**config.mk**
```make
export PLATFORM = asap7
export DESIGN_NAME = alu_op_issuer
export DESIGN_NICKNAME = d
export VERILOG_FILES = /design/src/rtl/alu_op_issuer.sv
export SDC_FILE = /design/constraint.sdc
export NUM_CORES = 1
export LEC_CHECK = 0
export ABC_AREA = 1
export BUFFER_PORTS_ARGS = -buffer_cell BUFx2_ASAP7_75t_R
export CORE_ASPECT_RATIO = 1.5
export CORE_MARGIN = 1.2
export CORE_UTILIZATION = 65
export CORNER = TC
export DETAILED_ROUTE_END_ITERATION = 8
export GPL_TIMING_DRIVEN = 1
export HOLD_SLACK_MARGIN = 2.0
export MAX_ROUTING_LAYER = M5
export PLACE_DENSITY = 0.88
export SYNTH_ARGS = -nofsm -noshare
export SYNTH_HDL_FRONTEND = slang
export SYNTH_SLANG_ARGS = --single-unit
```
**constraint.sdc**
```tcl
# times in ps, capacitances in fF
create_clock -name clk -period 1080 [get_ports clk]
set_input_delay 324 -clock clk [delete_from_list [all_inputs] [get_ports clk]]
set_output_delay 324 -clock clk [all_outputs]
set_load 1 [all_outputs]
```
**src/rtl/alu_op_issuer.sv**
```systemverilog
// ALU op issuer: decodes RV32 opcode/funct3/funct7 into a 3-bit ALU op, evaluates it,
// and presents results through a 2-entry in-order output buffer with valid/ready on both sides.
module alu_op_issuer #(
    parameter int WIDTH     = 32,
    parameter int BUF_DEPTH = 2
) (
    input  logic             clk,
    input  logic             reset_n,
    input  logic             in_valid,
    output logic             in_ready,
    input  logic [6:0]       opcode,
    input  logic [2:0]       funct3,
    input  logic [6:0]       funct7,
    input  logic [WIDTH-1:0] a,
    input  logic [WIDTH-1:0] b,
    output logic             out_valid,
    input  logic             out_ready,
    output logic [2:0]       alu_op,
    output logic [WIDTH-1:0] result,
    output logic             zero,
    output logic             taken,
    output logic             illegal
);

    typedef struct packed {
        logic [2:0]       op;
        logic [WIDTH-1:0] res;
        logic             zero;
        logic             taken;
        logic             ill;
    } entry_t;

    localparam logic [1:0] FULL_CNT = BUF_DEPTH[1:0];

    logic [2:0]       dec_op_s;
    logic             dec_ill_s;
    logic             is_br_s;
    logic             is_bne_s;
    logic [WIDTH-1:0] b_eff_s;
    logic [WIDTH-1:0] sum_s;
    logic             lt_s;
    logic [WIDTH-1:0] alu_res_s;
    entry_t           new_s;

    entry_t     slot0_q, slot0_d;
    entry_t     slot1_q, slot1_d;
    logic [1:0] count_q, count_d;
    logic       rdy_en_q;
    logic       push_s;
    logic       pop_s;

    // Instruction field decode into ALU op plus branch qualifiers.
    always_comb begin
        dec_op_s  = 3'b010;
        dec_ill_s = 1'b0;
        is_br_s   = 1'b0;
        is_bne_s  = 1'b0;
        case (opcode)
            7'b0110011: begin
                case (funct3)
                    3'b000: begin
                        if (funct7 == 7'b0000000) begin
                            dec_op_s = 3'b010;
                        end else if (funct7 == 7'b0100000) begin
                            dec_op_s = 3'b110;
                        end else begin
                            dec_ill_s = 1'b1;
                        end
                    end
                    3'b111:  if (funct7 == 7'b0000000) dec_op_s = 3'b000; else dec_ill_s = 1'b1;
                    3'b110:  if (funct7 == 7'b0000000) dec_op_s = 3'b001; else dec_ill_s = 1'b1;
                    3'b010:  if (funct7 == 7'b0000000) dec_op_s = 3'b111; else dec_ill_s = 1'b1;
                    default: dec_ill_s = 1'b1;
                endcase
            end
            7'b0010011: begin
                case (funct3)
                    3'b000:  dec_op_s  = 3'b010;
                    3'b111:  dec_op_s  = 3'b000;
                    3'b110:  dec_op_s  = 3'b001;
                    3'b010:  dec_op_s  = 3'b111;
                    default: dec_ill_s = 1'b1;
                endcase
            end
            7'b0000011, 7'b0100011: dec_op_s = 3'b010;
            7'b1100011: begin
                case (funct3)
                    3'b000: begin
                        dec_op_s = 3'b110;
                        is_br_s  = 1'b1;
                    end
                    3'b001: begin
                        dec_op_s = 3'b110;
                        is_br_s  = 1'b1;
                        is_bne_s = 1'b1;
                    end
                    default: dec_ill_s = 1'b1;
                endcase
            end
            default: dec_ill_s = 1'b1;
        endcase
    end

    // Shared adder; signed less-than taken from the operand signs when they differ,
    // otherwise from the difference, which cannot overflow in that case.
    always_comb begin
        b_eff_s = dec_op_s[2] ? ~b : b;
        sum_s   = a + b_eff_s + {{(WIDTH-1){1'b0}}, dec_op_s[2]};
        if (a[WIDTH-1] != b[WIDTH-1]) begin
            lt_s = a[WIDTH-1];
        end else begin
            lt_s = sum_s[WIDTH-1];
        end
        case (dec_op_s[1:0])
            2'b00:   alu_res_s = a & b;
            2'b01:   alu_res_s = a | b;
            2'b10:   alu_res_s = sum_s;
            2'b11:   alu_res_s = {{(WIDTH-1){1'b0}}, lt_s};
            default: alu_res_s = sum_s;
        endcase
    end

    // Assemble the entry to be buffered; illegal encodings carry a fixed neutral payload.
    always_comb begin
        new_s.op = dec_op_s;
        if (dec_ill_s) begin
            new_s.res   = {WIDTH{1'b0}};
            new_s.zero  = 1'b1;
            new_s.taken = 1'b0;
            new_s.ill   = 1'b1;
        end else begin
            new_s.res   = alu_res_s;
            new_s.zero  = (alu_res_s == {WIDTH{1'b0}});
            new_s.taken = is_br_s & (is_bne_s ^ new_s.zero);
            new_s.ill   = 1'b0;
        end
    end

    assign push_s = in_valid & in_ready;
    assign pop_s  = out_ready & (count_q != 2'd0);

    // Buffer update: slot0 is the head; it only shifts when a second entry exists,
    // so a drained head keeps its last data.
    always_comb begin
        slot0_d = slot0_q;
        slot1_d = slot1_q;
        count_d = count_q;
        if (pop_s && (count_q == 2'd2)) begin
            slot0_d = slot1_q;
        end else begin
            slot0_d = slot0_q;
        end
        if (push_s) begin
            if ((count_q == 2'd0) || (pop_s && (count_q == 2'd1))) begin
                slot0_d = new_s;
            end else begin
                slot1_d = new_s;
            end
        end else begin
            slot1_d = slot1_q;
        end
        count_d = count_q + {1'b0, push_s} - {1'b0, pop_s};
    end

    // State registers.
    always_ff @(posedge clk or negedge reset_n) begin
        if (!reset_n) begin
            slot0_q  <= '0;
            slot1_q  <= '0;
            count_q  <= 2'd0;
            rdy_en_q <= 1'b0;
        end else begin
            slot0_q  <= slot0_d;
            slot1_q  <= slot1_d;
            count_q  <= count_d;
            rdy_en_q <= 1'b1;
        end
    end

    assign in_ready  = rdy_en_q & (count_q != FULL_CNT);
    assign out_valid = (count_q != 2'd0);
    assign alu_op    = slot0_q.op;
    assign result    = slot0_q.res;
    assign zero      = slot0_q.zero;
    assign taken     = slot0_q.taken;
    assign illegal   = slot0_q.ill;

endmodule

```
==> impl_metrics.toml, run 1 <==
[cells_and_area]
fin_nets = 1664
multi_input_area_um2 = 110
diodes = 0
drive_gt1_share_pct = 17.4
register_area_um2 = 29.9
fill_cells = 1247
syn_to_final_growth_pct = 10.2

[placed_design]
io_buffers = 124
hpwl_mm = 3.04
globalplace.congestion = 0.775
place_ws_ps = 85.3

[detailed_routing]
drt-total-wl_mm = 3.61
remaining_drc_errors = 0
drt_iter0_drc = 281
wire_per_inst_um = 2.10
first_pass_iters = 4
drtAntennaViolNets = 0
num_vias = 12500
via_per_inst = 7.26

[yosys]
synth.distinct_cells = 38
synthCells = 1407
syn-mean-instance-area_um2 = 0.111
yosys.area.top_type = "DFFASRHQNx1"
syn-cell-area_um2 = 156
synth_top_area_share_pct = 19.2
async_reset_ff_share_pct = 100
ys_seq_elements = 79
synth.area.top_cells = "DFFASRHQNx1, NOR2x1, OAI21x1"
ys.flop_type = "DFFASRHQNx1"
ys_seq_area_share_pct = 19.2
synth_warnings = 1

[pwr]
p_leak_nw = 120
power_density_nw_per_um2 = 1870
ir_drop_mv = 0.858

[clock_network]
ctsResizeCount = 0
clock_latency_ps = 66
htreeDepth = 3
postCtsSetupRepairBufs = 0
cts_buffers = 9
clock-sinks = 79
cts_tree = "built"
cts.clk_slew.worst_paths_ps = 15
clockBufferDepth = 2
cts_root_buf = "BUFx4"
ctsHoldBuffers = 0

[setup_path]
rrSetupSlack_ps = 563
reg2reg_depth = 9
cp_top_family = "simple AND/OR/NAND/NOR gates"
endpoint_kind = "register"
r2r_end = "slot1_q[0]$_DFFE_PN0P_"
start_kind = "input pin"
cp.depth = 24
cp_num_buf_inv = 3
critical-path-max-stage-delay_ps = 91
rr_startpoint = "count_q[0]$_DFF_PN0_"
worst-endpoint-required_ps = 1120
crit_top_cell = "OAI21x1"
arrival_ps = 979
crit_type = "input pin to register"
crit_start = "funct3[0]"
cp-endpoint = "taken$_DFF_PN0_"
cp_slowest_cell = "BUFx3"
critPathMaxFanout = 41
path_cells = "BUFx2 > INVx1 > NAND2x2 > NOR3x1 > OAI21x1 > BUFx3 > NAND3x1 > NAND2x1 > FAx1 > NAND3x1 > OAI21x1 > AOI21x1 > NOR2x1 > OAI21x1 > OAI21x1 > AOI21x1 > AOI21x1 > NAND2x2 > NOR2x1 > NAND2x1 > NOR2x1 > AOI21x1 > OAI21x1 > OAI21x1"

[timing]
slew_headroom_pct = 17.0
whs_ps = 59.9
grt_setup_unrepaired = "no"
setup_ws_ps = 142
fin_tns_setup_ps = 0
skew_ps = 3.78
period_needed_ps = 938
fin_crit_sh_pct = 86.9
setup_violations = 0
tightest_slew_ps = 266
timing.fmax_mhz = 1070
final_max_slew_viol_count = 0
finalHoldViolCount = 0

[floorplan]
rows = 69
die_area_um2 = 321
start_util_pct = 66.4
die_w_um = 15.0
die_h_um = 21.4
ios = 125
placeableCoreArea_um2 = 234

[global_route]
grt_overflow_total = 0
grt_usage_pct = 17.8
grt_pass1_vias = 11800
grt_max_degree = 80
grt_pass1_wl_mm = 5.77

[min_path]
min_path_type = "register to register"
hold_start = "slot1_q[34]$_DFFE_PN0P_"

[flow_run]
cap_violations = 0

[run_status]
status = "completed"
[metrics by stage]
step	util, %	power [mW]	area [um2]	cells
global placement	72.0	0.236	169	1705
global route	73.2	0.331	171	1721
finish	73.2	0.321	171	1721
CTS	73.2	0.319	171	1721
floorplan	-	0.208	159	1486
detailed placement	72.0	0.239	169	1705
[cells in the final DEF, fill, tap and decap left out, drive strengths merged, types with 16 or more instances in the layout]
cell type and instances:
AND2 26, INV 253, TIEHI 80, AO21 71, DFFASRHQN 79, NOR3 16, NOR2 240, MAJ 18
NAND2 182, AO221 27, BUF 148, XOR2 29, NAND3 58, OAI21 137, AOI21 134, OA21 21
[per-layer routing]
metal / vias to the layer above / global-route usage [%] / wire length, um
M1: 4817 / - / -
M2: 6725 / 27.7 / 1120
M3: 843 / 32.2 / 2020
M4: 109 / 2.36 / 350
M5: 0 / 3.16 / 123
M6: 0 / - / 0
M7: - / - / 0
[sequential cells by signal (all words and copies together), names as in the netlist]
name	cells
result	32
slot1_q	38
taken	1
count_q	2
illegal	1
alu_op	3
zero	1
rdy_en_q	1
[cell usage after synthesis (2+ instances only)]
cell type / number
NOR2x1: 234
MAJx2: 18
XOR2x2: 29
OA21x2: 21
OA211x2: 3
NOR2x2: 6
BUFx4f: 3
BUFx3: 11
INVx2: 4
NAND2x2: 8
AND3x1: 12
OAI21x1: 137
AO221x1: 27
AND2x2: 26
AO21x1: 71
OR3x1: 7
DFFASRHQNx1: 79
BUFx2: 32
AOI21x1: 134
AOI211x1: 2
OR2x2: 8
NAND3x1: 58
BUFx6f: 4
NOR3x1: 16
INVx1: 248
NAND2x1: 174
AO22x1: 9
AO32x1: 12
OAI22x1: 3
AOI22x1: 3
[layout make-up]
type / count / area share, %
Sequential cell: 79 / 17.5
Tap cell: 138 / 2.35
Tie cell: 80 / 2.04
Timing Repair Buffer: 133 / 5.83
Clock buffer: 15 / 1.58
Multi-Input combinational cell: 1023 / 64.2
Clock inverter: 1 / 0.0510
Inverter: 252 / 6.47
[power by group]
group,internal [mW],switching [mW]
sequential,0.0695,0.00533
clock,0.0505,0.0312
combinational,0.0593,0.105
total,0.179,0.141
[worst min path at each step]
stage / cells past startpoint / slack, ps / end
after floorplan: 1 / 56 / slot1_q[34]$_DFFE_PN0P_
after global placement: 1 / 59 / slot1_q[2]$_DFFE_PN0P_
after detailed placement: 1 / 59 / slot1_q[34]$_DFFE_PN0P_
after CTS: 1 / 59 / slot1_q[34]$_DFFE_PN0P_
after global routing: 1 / 62 / slot1_q[34]$_DFFE_PN0P_
final: 1 / 60 / slot1_q[34]$_DFFE_PN0P_
[worst reg2reg max path: stages (launching register included)]
cell,delay (ps)
DFFASRHQNx1,80
INVx1,21
NOR2x1,42
NOR2x1,33
AND3x1,57
INVx2,20
BUFx3,68
NOR2x1,112
INVx1,37
OA21x2,28
[cell families after synthesis]
logic type	share of synthesized area (%)
other cells	0.0281
fa+ha+maj	1.65
simple gates	34.9
xor+xnor	3.09
buf+inv	9.98
flops	19.2
compound gates	31.1
Power figures use the tool's default switching activity.
==> run 2: changes to the inputs <==
--- a/config.mk
+++ b/config.mk
@@ -9,13 +9,13 @@
 export BUFFER_PORTS_ARGS = -buffer_cell BUFx2_ASAP7_75t_R
 export CORE_ASPECT_RATIO = 1.5
 export CORE_MARGIN = 1.2
-export CORE_UTILIZATION = 65
+export CORE_UTILIZATION = 55
 export CORNER = TC
 export DETAILED_ROUTE_END_ITERATION = 8
 export GPL_TIMING_DRIVEN = 1
 export HOLD_SLACK_MARGIN = 2.0
 export MAX_ROUTING_LAYER = M5
-export PLACE_DENSITY = 0.88
+export PLACE_DENSITY = 0.8
 export SYNTH_ARGS = -nofsm -noshare
 export SYNTH_HDL_FRONTEND = slang
 export SYNTH_SLANG_ARGS = --single-unit
==> constraint.sdc (replaced) <==
# times in ps, capacitances in fF
create_clock -name clk -period 798 [get_ports clk]
set_input_delay 239.4 -clock clk [delete_from_list [all_inputs] [get_ports clk]]
set_output_delay 239.4 -clock clk [all_outputs]
set_load 1 [all_outputs]
==> impl_metrics.toml, run 2 (synthesis results as in run 1) <==
[timing]
whs_ps = 58.3
final_max_slew_viol_count = 0
slew_headroom_pct = 9.06
tightest_slew_ps = 291
finalHoldViolCount = 0
skew_ps = 4.43
fin_crit_sh_pct = 93.8
timing.fmax_mhz = 1340
period_needed_ps = 749
setup_violations = 0
grt_setup_unrepaired = "no"

[cells_and_area]
diodes = 0
layout_commonest_cell = "INVx1"
final_cell_mix = "INVx1, NOR2x1, NAND2x1"
final_cells = 1861
syn_to_final_growth_pct = 18.0
fill_cells = 1563
regMostFlops = "slot1_q"
drive_gt1_share_pct = 23.6
fin_nets = 1793
largest_register_ffs = 38

[clock_network]
htreeDepth = 3
clock_latency_ps = 66
ctsResizeCount = 0
ctsHoldBuffers = 0
cts_buffers = 9
cts_root_buf = "BUFx4"
postCtsSetupRepairBufs = 0
cts_tree = "built"
clock-sinks = 79
cts.clk_slew.worst_paths_ps = 13
clockBufferDepth = 2

[run_status]
status = "completed"

[global_route]
grt_pass1_vias = 12300
grt_pass1_wl_mm = 5.94
grt_max_degree = 80
grt_usage_pct = 15.8
grt_overflow_total = 0

[setup_path]
start_kind = "input pin"
endpoint_kind = "register"
worst-endpoint-required_ps = 838
critPathMaxFanout = 12
critical-path-max-stage-delay_ps = 34
crit_type = "input pin to register"
crit_top_cell = "NAND2x1"
cp_num_buf_inv = 4
arrival_ps = 788
cp_slowest_cell = "BUFx6f"
cp_top_family = "simple AND/OR/NAND/NOR gates"

[floorplan]
placeableCoreArea_um2 = 277
die_area_um2 = 371
die_w_um = 16.1
rows = 75
die_h_um = 23.0
start_util_pct = 56.3
ios = 125

[flow_run]
cap_violations = 0

[placed_design]
io_buffers = 124
hpwl_mm = 3.26
place_inst = 1846
globalplace.congestion = 0.762

[detailed_routing]
drtAntennaViolNets = 0
drt-total-wl_mm = 3.72
wire_per_inst_um = 2.00
first_pass_iters = 4
via_per_inst = 6.91
drt_iter0_drc = 270
num_vias = 12900
remaining_drc_errors = 0

[pwr]
power_density_nw_per_um2 = 2400
p_leak_nw = 141
total_power_mw = 0.440
ir_drop_mv = 1.38

[min_path]
min_path_type = "register to register"
==> run 2: cell count changes in the layout (fill, tap and decap cells not counted), sizes merged <==
cell,delta
BUF,+129
INV,-1
==> run 2: final timing paths <==
check	cells after the start	startpoint	slack, ps	endpoint
setup / recovery	26	opcode[1]	49	taken$_DFF_PN0_
hold / removal	1	slot1_q[34]$_DFFE_PN0P_	58	slot1_q[34]$_DFFE_PN0P_
setup reg to reg	9	count_q[0]$_DFF_PN0_	290	slot1_q[0]$_DFFE_PN0P_
hold reg to reg	1	slot1_q[34]$_DFFE_PN0P_	58	slot1_q[34]$_DFFE_PN0P_
max in group asynchronous	2	reset_n	495	slot1_q[34]$_DFFE_PN0P_
min in group asynchronous	2	reset_n	213	result[6]$_DFF_PN0_
==> run 2: report_power, final <==
group / total, mW / internal (mW) / switching, mW / leakage, nW
logic: 0.240 / 0.0955 / 0.145 / 126
clock network: 0.0991 / 0.0589 / 0.0402 / 3.39
registers: 0.101 / 0.0941 / 0.00691 / 11.6
==> run 2: metal layers <==
metal,GRT usage [%],routed length (um),vias up
M1,-,-,5074
M7,-,0,-
M6,-,0,0
M2,24.3,1140,6960
M4,2.08,346,101
M5,2.84,123,0
M3,28.9,2100,724
==> run 2: stage by stage <==
step	area [um2]	TNS (ps)	setup slack (ps)	util, %
detailed placement	181	-30.1	-14.3	65.5
global route	184	0	32.5	66.4
finish	184	0	49.4	66.4
CTS	184	0	54.2	66.4
global placement	181	-3.17	-2.34	65.5
floorplan	159	0	25.6	-
==> run 2: cell type report <==
class | count | area (um2) | area share, %
Timing Repair Buffer | 262 | 22.3 | 12.1
Clock buffer | 15 | 2.41 | 1.31
Tap cell | 150 | 4.37 | 2.38
Tie cell | 80 | 3.50 | 1.90
Multi-Input combinational cell | 1023 | 110 | 59.9
Sequential cell | 79 | 29.9 | 16.3
Inverter | 252 | 11.1 | 6.04
==> run 3: changes to the inputs <==
--- a/config.mk
+++ b/config.mk
@@ -6,12 +6,11 @@
 export NUM_CORES = 1
 export LEC_CHECK = 0
 export ABC_AREA = 1
-export BUFFER_PORTS_ARGS = -buffer_cell BUFx2_ASAP7_75t_R
 export CORE_ASPECT_RATIO = 1.5
-export CORE_MARGIN = 1.2
-export CORE_UTILIZATION = 55
+export CORE_UTILIZATION = 59
 export CORNER = TC
 export DETAILED_ROUTE_END_ITERATION = 8
+export DONT_BUFFER_PORTS = 1
 export GPL_TIMING_DRIVEN = 1
 export HOLD_SLACK_MARGIN = 2.0
 export MAX_ROUTING_LAYER = M5
==> impl_metrics.toml, run 3 (synthesis results as in run 1) <==
[detailed_routing]
m2_length_mm = 1.09
drtAntennaViolNets = 0
num_vias = 12000
first_pass_iters = 4
wire_per_inst_um = 2.12
route.m3.wl_mm = 1.91
remaining_drc_errors = 0
via_per_inst = 7.16
m4RoutedLength_um = 401
drt-total-wl_mm = 3.55
drt_iter0_drc = 255

[timing]
fin_tns_setup_ps = 0
timing.fmax_mhz = 1360
setup_violations = 0
period_needed_ps = 733
finalHoldViolCount = 0
slew_headroom_pct = 29.4
skew_ps = 4.16
grt_setup_unrepaired = "no"
tightest_slew_ps = 226
whs_ps = 58.7
fin_crit_sh_pct = 91.9
final_max_slew_viol_count = 0

[pwr]
p_leak_nw = 122
sequentialPowerShare_pct = 24.9
power_density_nw_per_um2 = 2400
intPower_mw = 0.227
p_comb_share_pct = 50.6
ir_drop_mv = 1.14
switching_power_mw = 0.179
netSwitchingFraction_pct = 44.2
total_power_mw = 0.406
clockPowerShare_pct = 24.5

[cells_and_area]
fill_cells = 1470
multi_input_area_um2 = 110
regMostFlops = "slot1_q"
fin_nets = 1610
drive_gt1_share_pct = 14.5
final_cell_mix = "INVx1, NOR2x1, NAND2x1"
register_area_um2 = 29.9
layout_commonest_cell = "INVx1"
postLayoutCoreUtil_pct = 64.8
design_area_um2 = 169
largest_register_ffs = 38
diodes = 0
syn_to_final_growth_pct = 8.62

[min_path]
min_path_type = "register to register"

[global_route]
grt_usage_pct = 16.9
grt_pass1_vias = 11300
grt_pass1_wl_mm = 5.59
grt_max_degree = 80
grt_overflow_total = 0

[setup_path]
cp_slowest_cell = "FAx1"
critPathMaxFanout = 12
r2r_end = "slot1_q[0]$_DFFE_PN0P_"
reg2reg_depth = 9
worst-endpoint-required_ps = 835
start_kind = "input pin"
rrSetupSlack_ps = 270
endpoint_kind = "register"
crit_start = "opcode[1]"
critical-path-max-stage-delay_ps = 39
rr_startpoint = "count_q[0]$_DFF_PN0_"
cp-endpoint = "slot1_q[2]$_DFFE_PN0P_"
arrival_ps = 771
crit_type = "input pin to register"

[floorplan]
die_w_um = 15.3
placeableCoreArea_um2 = 261
die_area_um2 = 334
start_util_pct = 59.7
rows = 73
die_h_um = 21.9
ios = 125

[flow_run]
cap_violations = 0

[clock_network]
clock_latency_ps = 66
htreeDepth = 3
ctsResizeCount = 0
ctsHoldBuffers = 0
cts.clk_slew.worst_paths_ps = 15
postCtsSetupRepairBufs = 0
clock-sinks = 79
cts_buffers = 9
clockBufferDepth = 2
cts_tree = "built"
cts_root_buf = "BUFx4"

[run_status]
status = "completed"

[placed_design]
placed_cell_area_um2 = 167
hpwl_mm = 3.08
globalplace.congestion = 0.739
io_buffers = 0
## run 3: cell types whose count changed in the layout (fill, tap and decap cells not counted), sizes merged
| cell | delta |
|---|---|
| BUF | -187 |
| INV | +5 |
## run 3: power groups by stage
stage	sequential, mW	combinational, mW	clock, mW
after floorplan	0.102	0.179	0
after global placement	0.103	0.203	0
after detailed placement	0.103	0.205	0
after CTS	0.101	0.205	0.100
after global routing	0.102	0.216	0.104
final	0.101	0.206	0.0997
## run 3: critical path: cells and delay by family
| family | cells | cell delay [ps] |
|---|---|---|
| AOI/OAI and AO/OA | 8 | 193 |
| adders and majority gates | 1 | 39 |
| buffers and inverters | 4 | 75 |
| and+or+nand+nor | 12 | 212 |
## run 3: layout make-up
type / count / area share (%)
multi-input combinational: 1023 / 65.1
inverter: 252 / 6.56
clock buffer: 11 / 1.23
clock inverter: 5 / 0.224
timing repair buffer: 79 / 4.54
tap: 146 / 2.52
tie: 80 / 2.07
sequential: 79 / 17.7
## run 3: through the flow
stage                     setup WS [ps]  instances
after CTS                          70.9       1675
after global placement             12.7       1659
after floorplan                    25.6       1486
after global routing               43.0       1675
final                              64.8       1675
after detailed placement           4.66       1659
## run 3: worst min path at each step
stage               cells past startpoint                      end                     from
floorplan                               1  slot1_q[34]$_DFFE_PN0P_  slot1_q[34]$_DFFE_PN0P_
global placement                        1  slot1_q[34]$_DFFE_PN0P_  slot1_q[34]$_DFFE_PN0P_
detailed placement                      1  slot1_q[34]$_DFFE_PN0P_  slot1_q[34]$_DFFE_PN0P_
CTS                                     1  slot1_q[34]$_DFFE_PN0P_  slot1_q[34]$_DFFE_PN0P_
global route                            1  slot1_q[34]$_DFFE_PN0P_  slot1_q[34]$_DFFE_PN0P_
finish                                  1  slot1_q[34]$_DFFE_PN0P_  slot1_q[34]$_DFFE_PN0P_
## run 3: routing by layer
layer	global-route usage, %	vias up	share of wire, %
M1	-	4709	-
M2	26.1	6469	31
M3	29.4	718	54
M4	3.80	103	11
M5	3.41	0	3.9
M6	-	0	0
M7	-	-	0
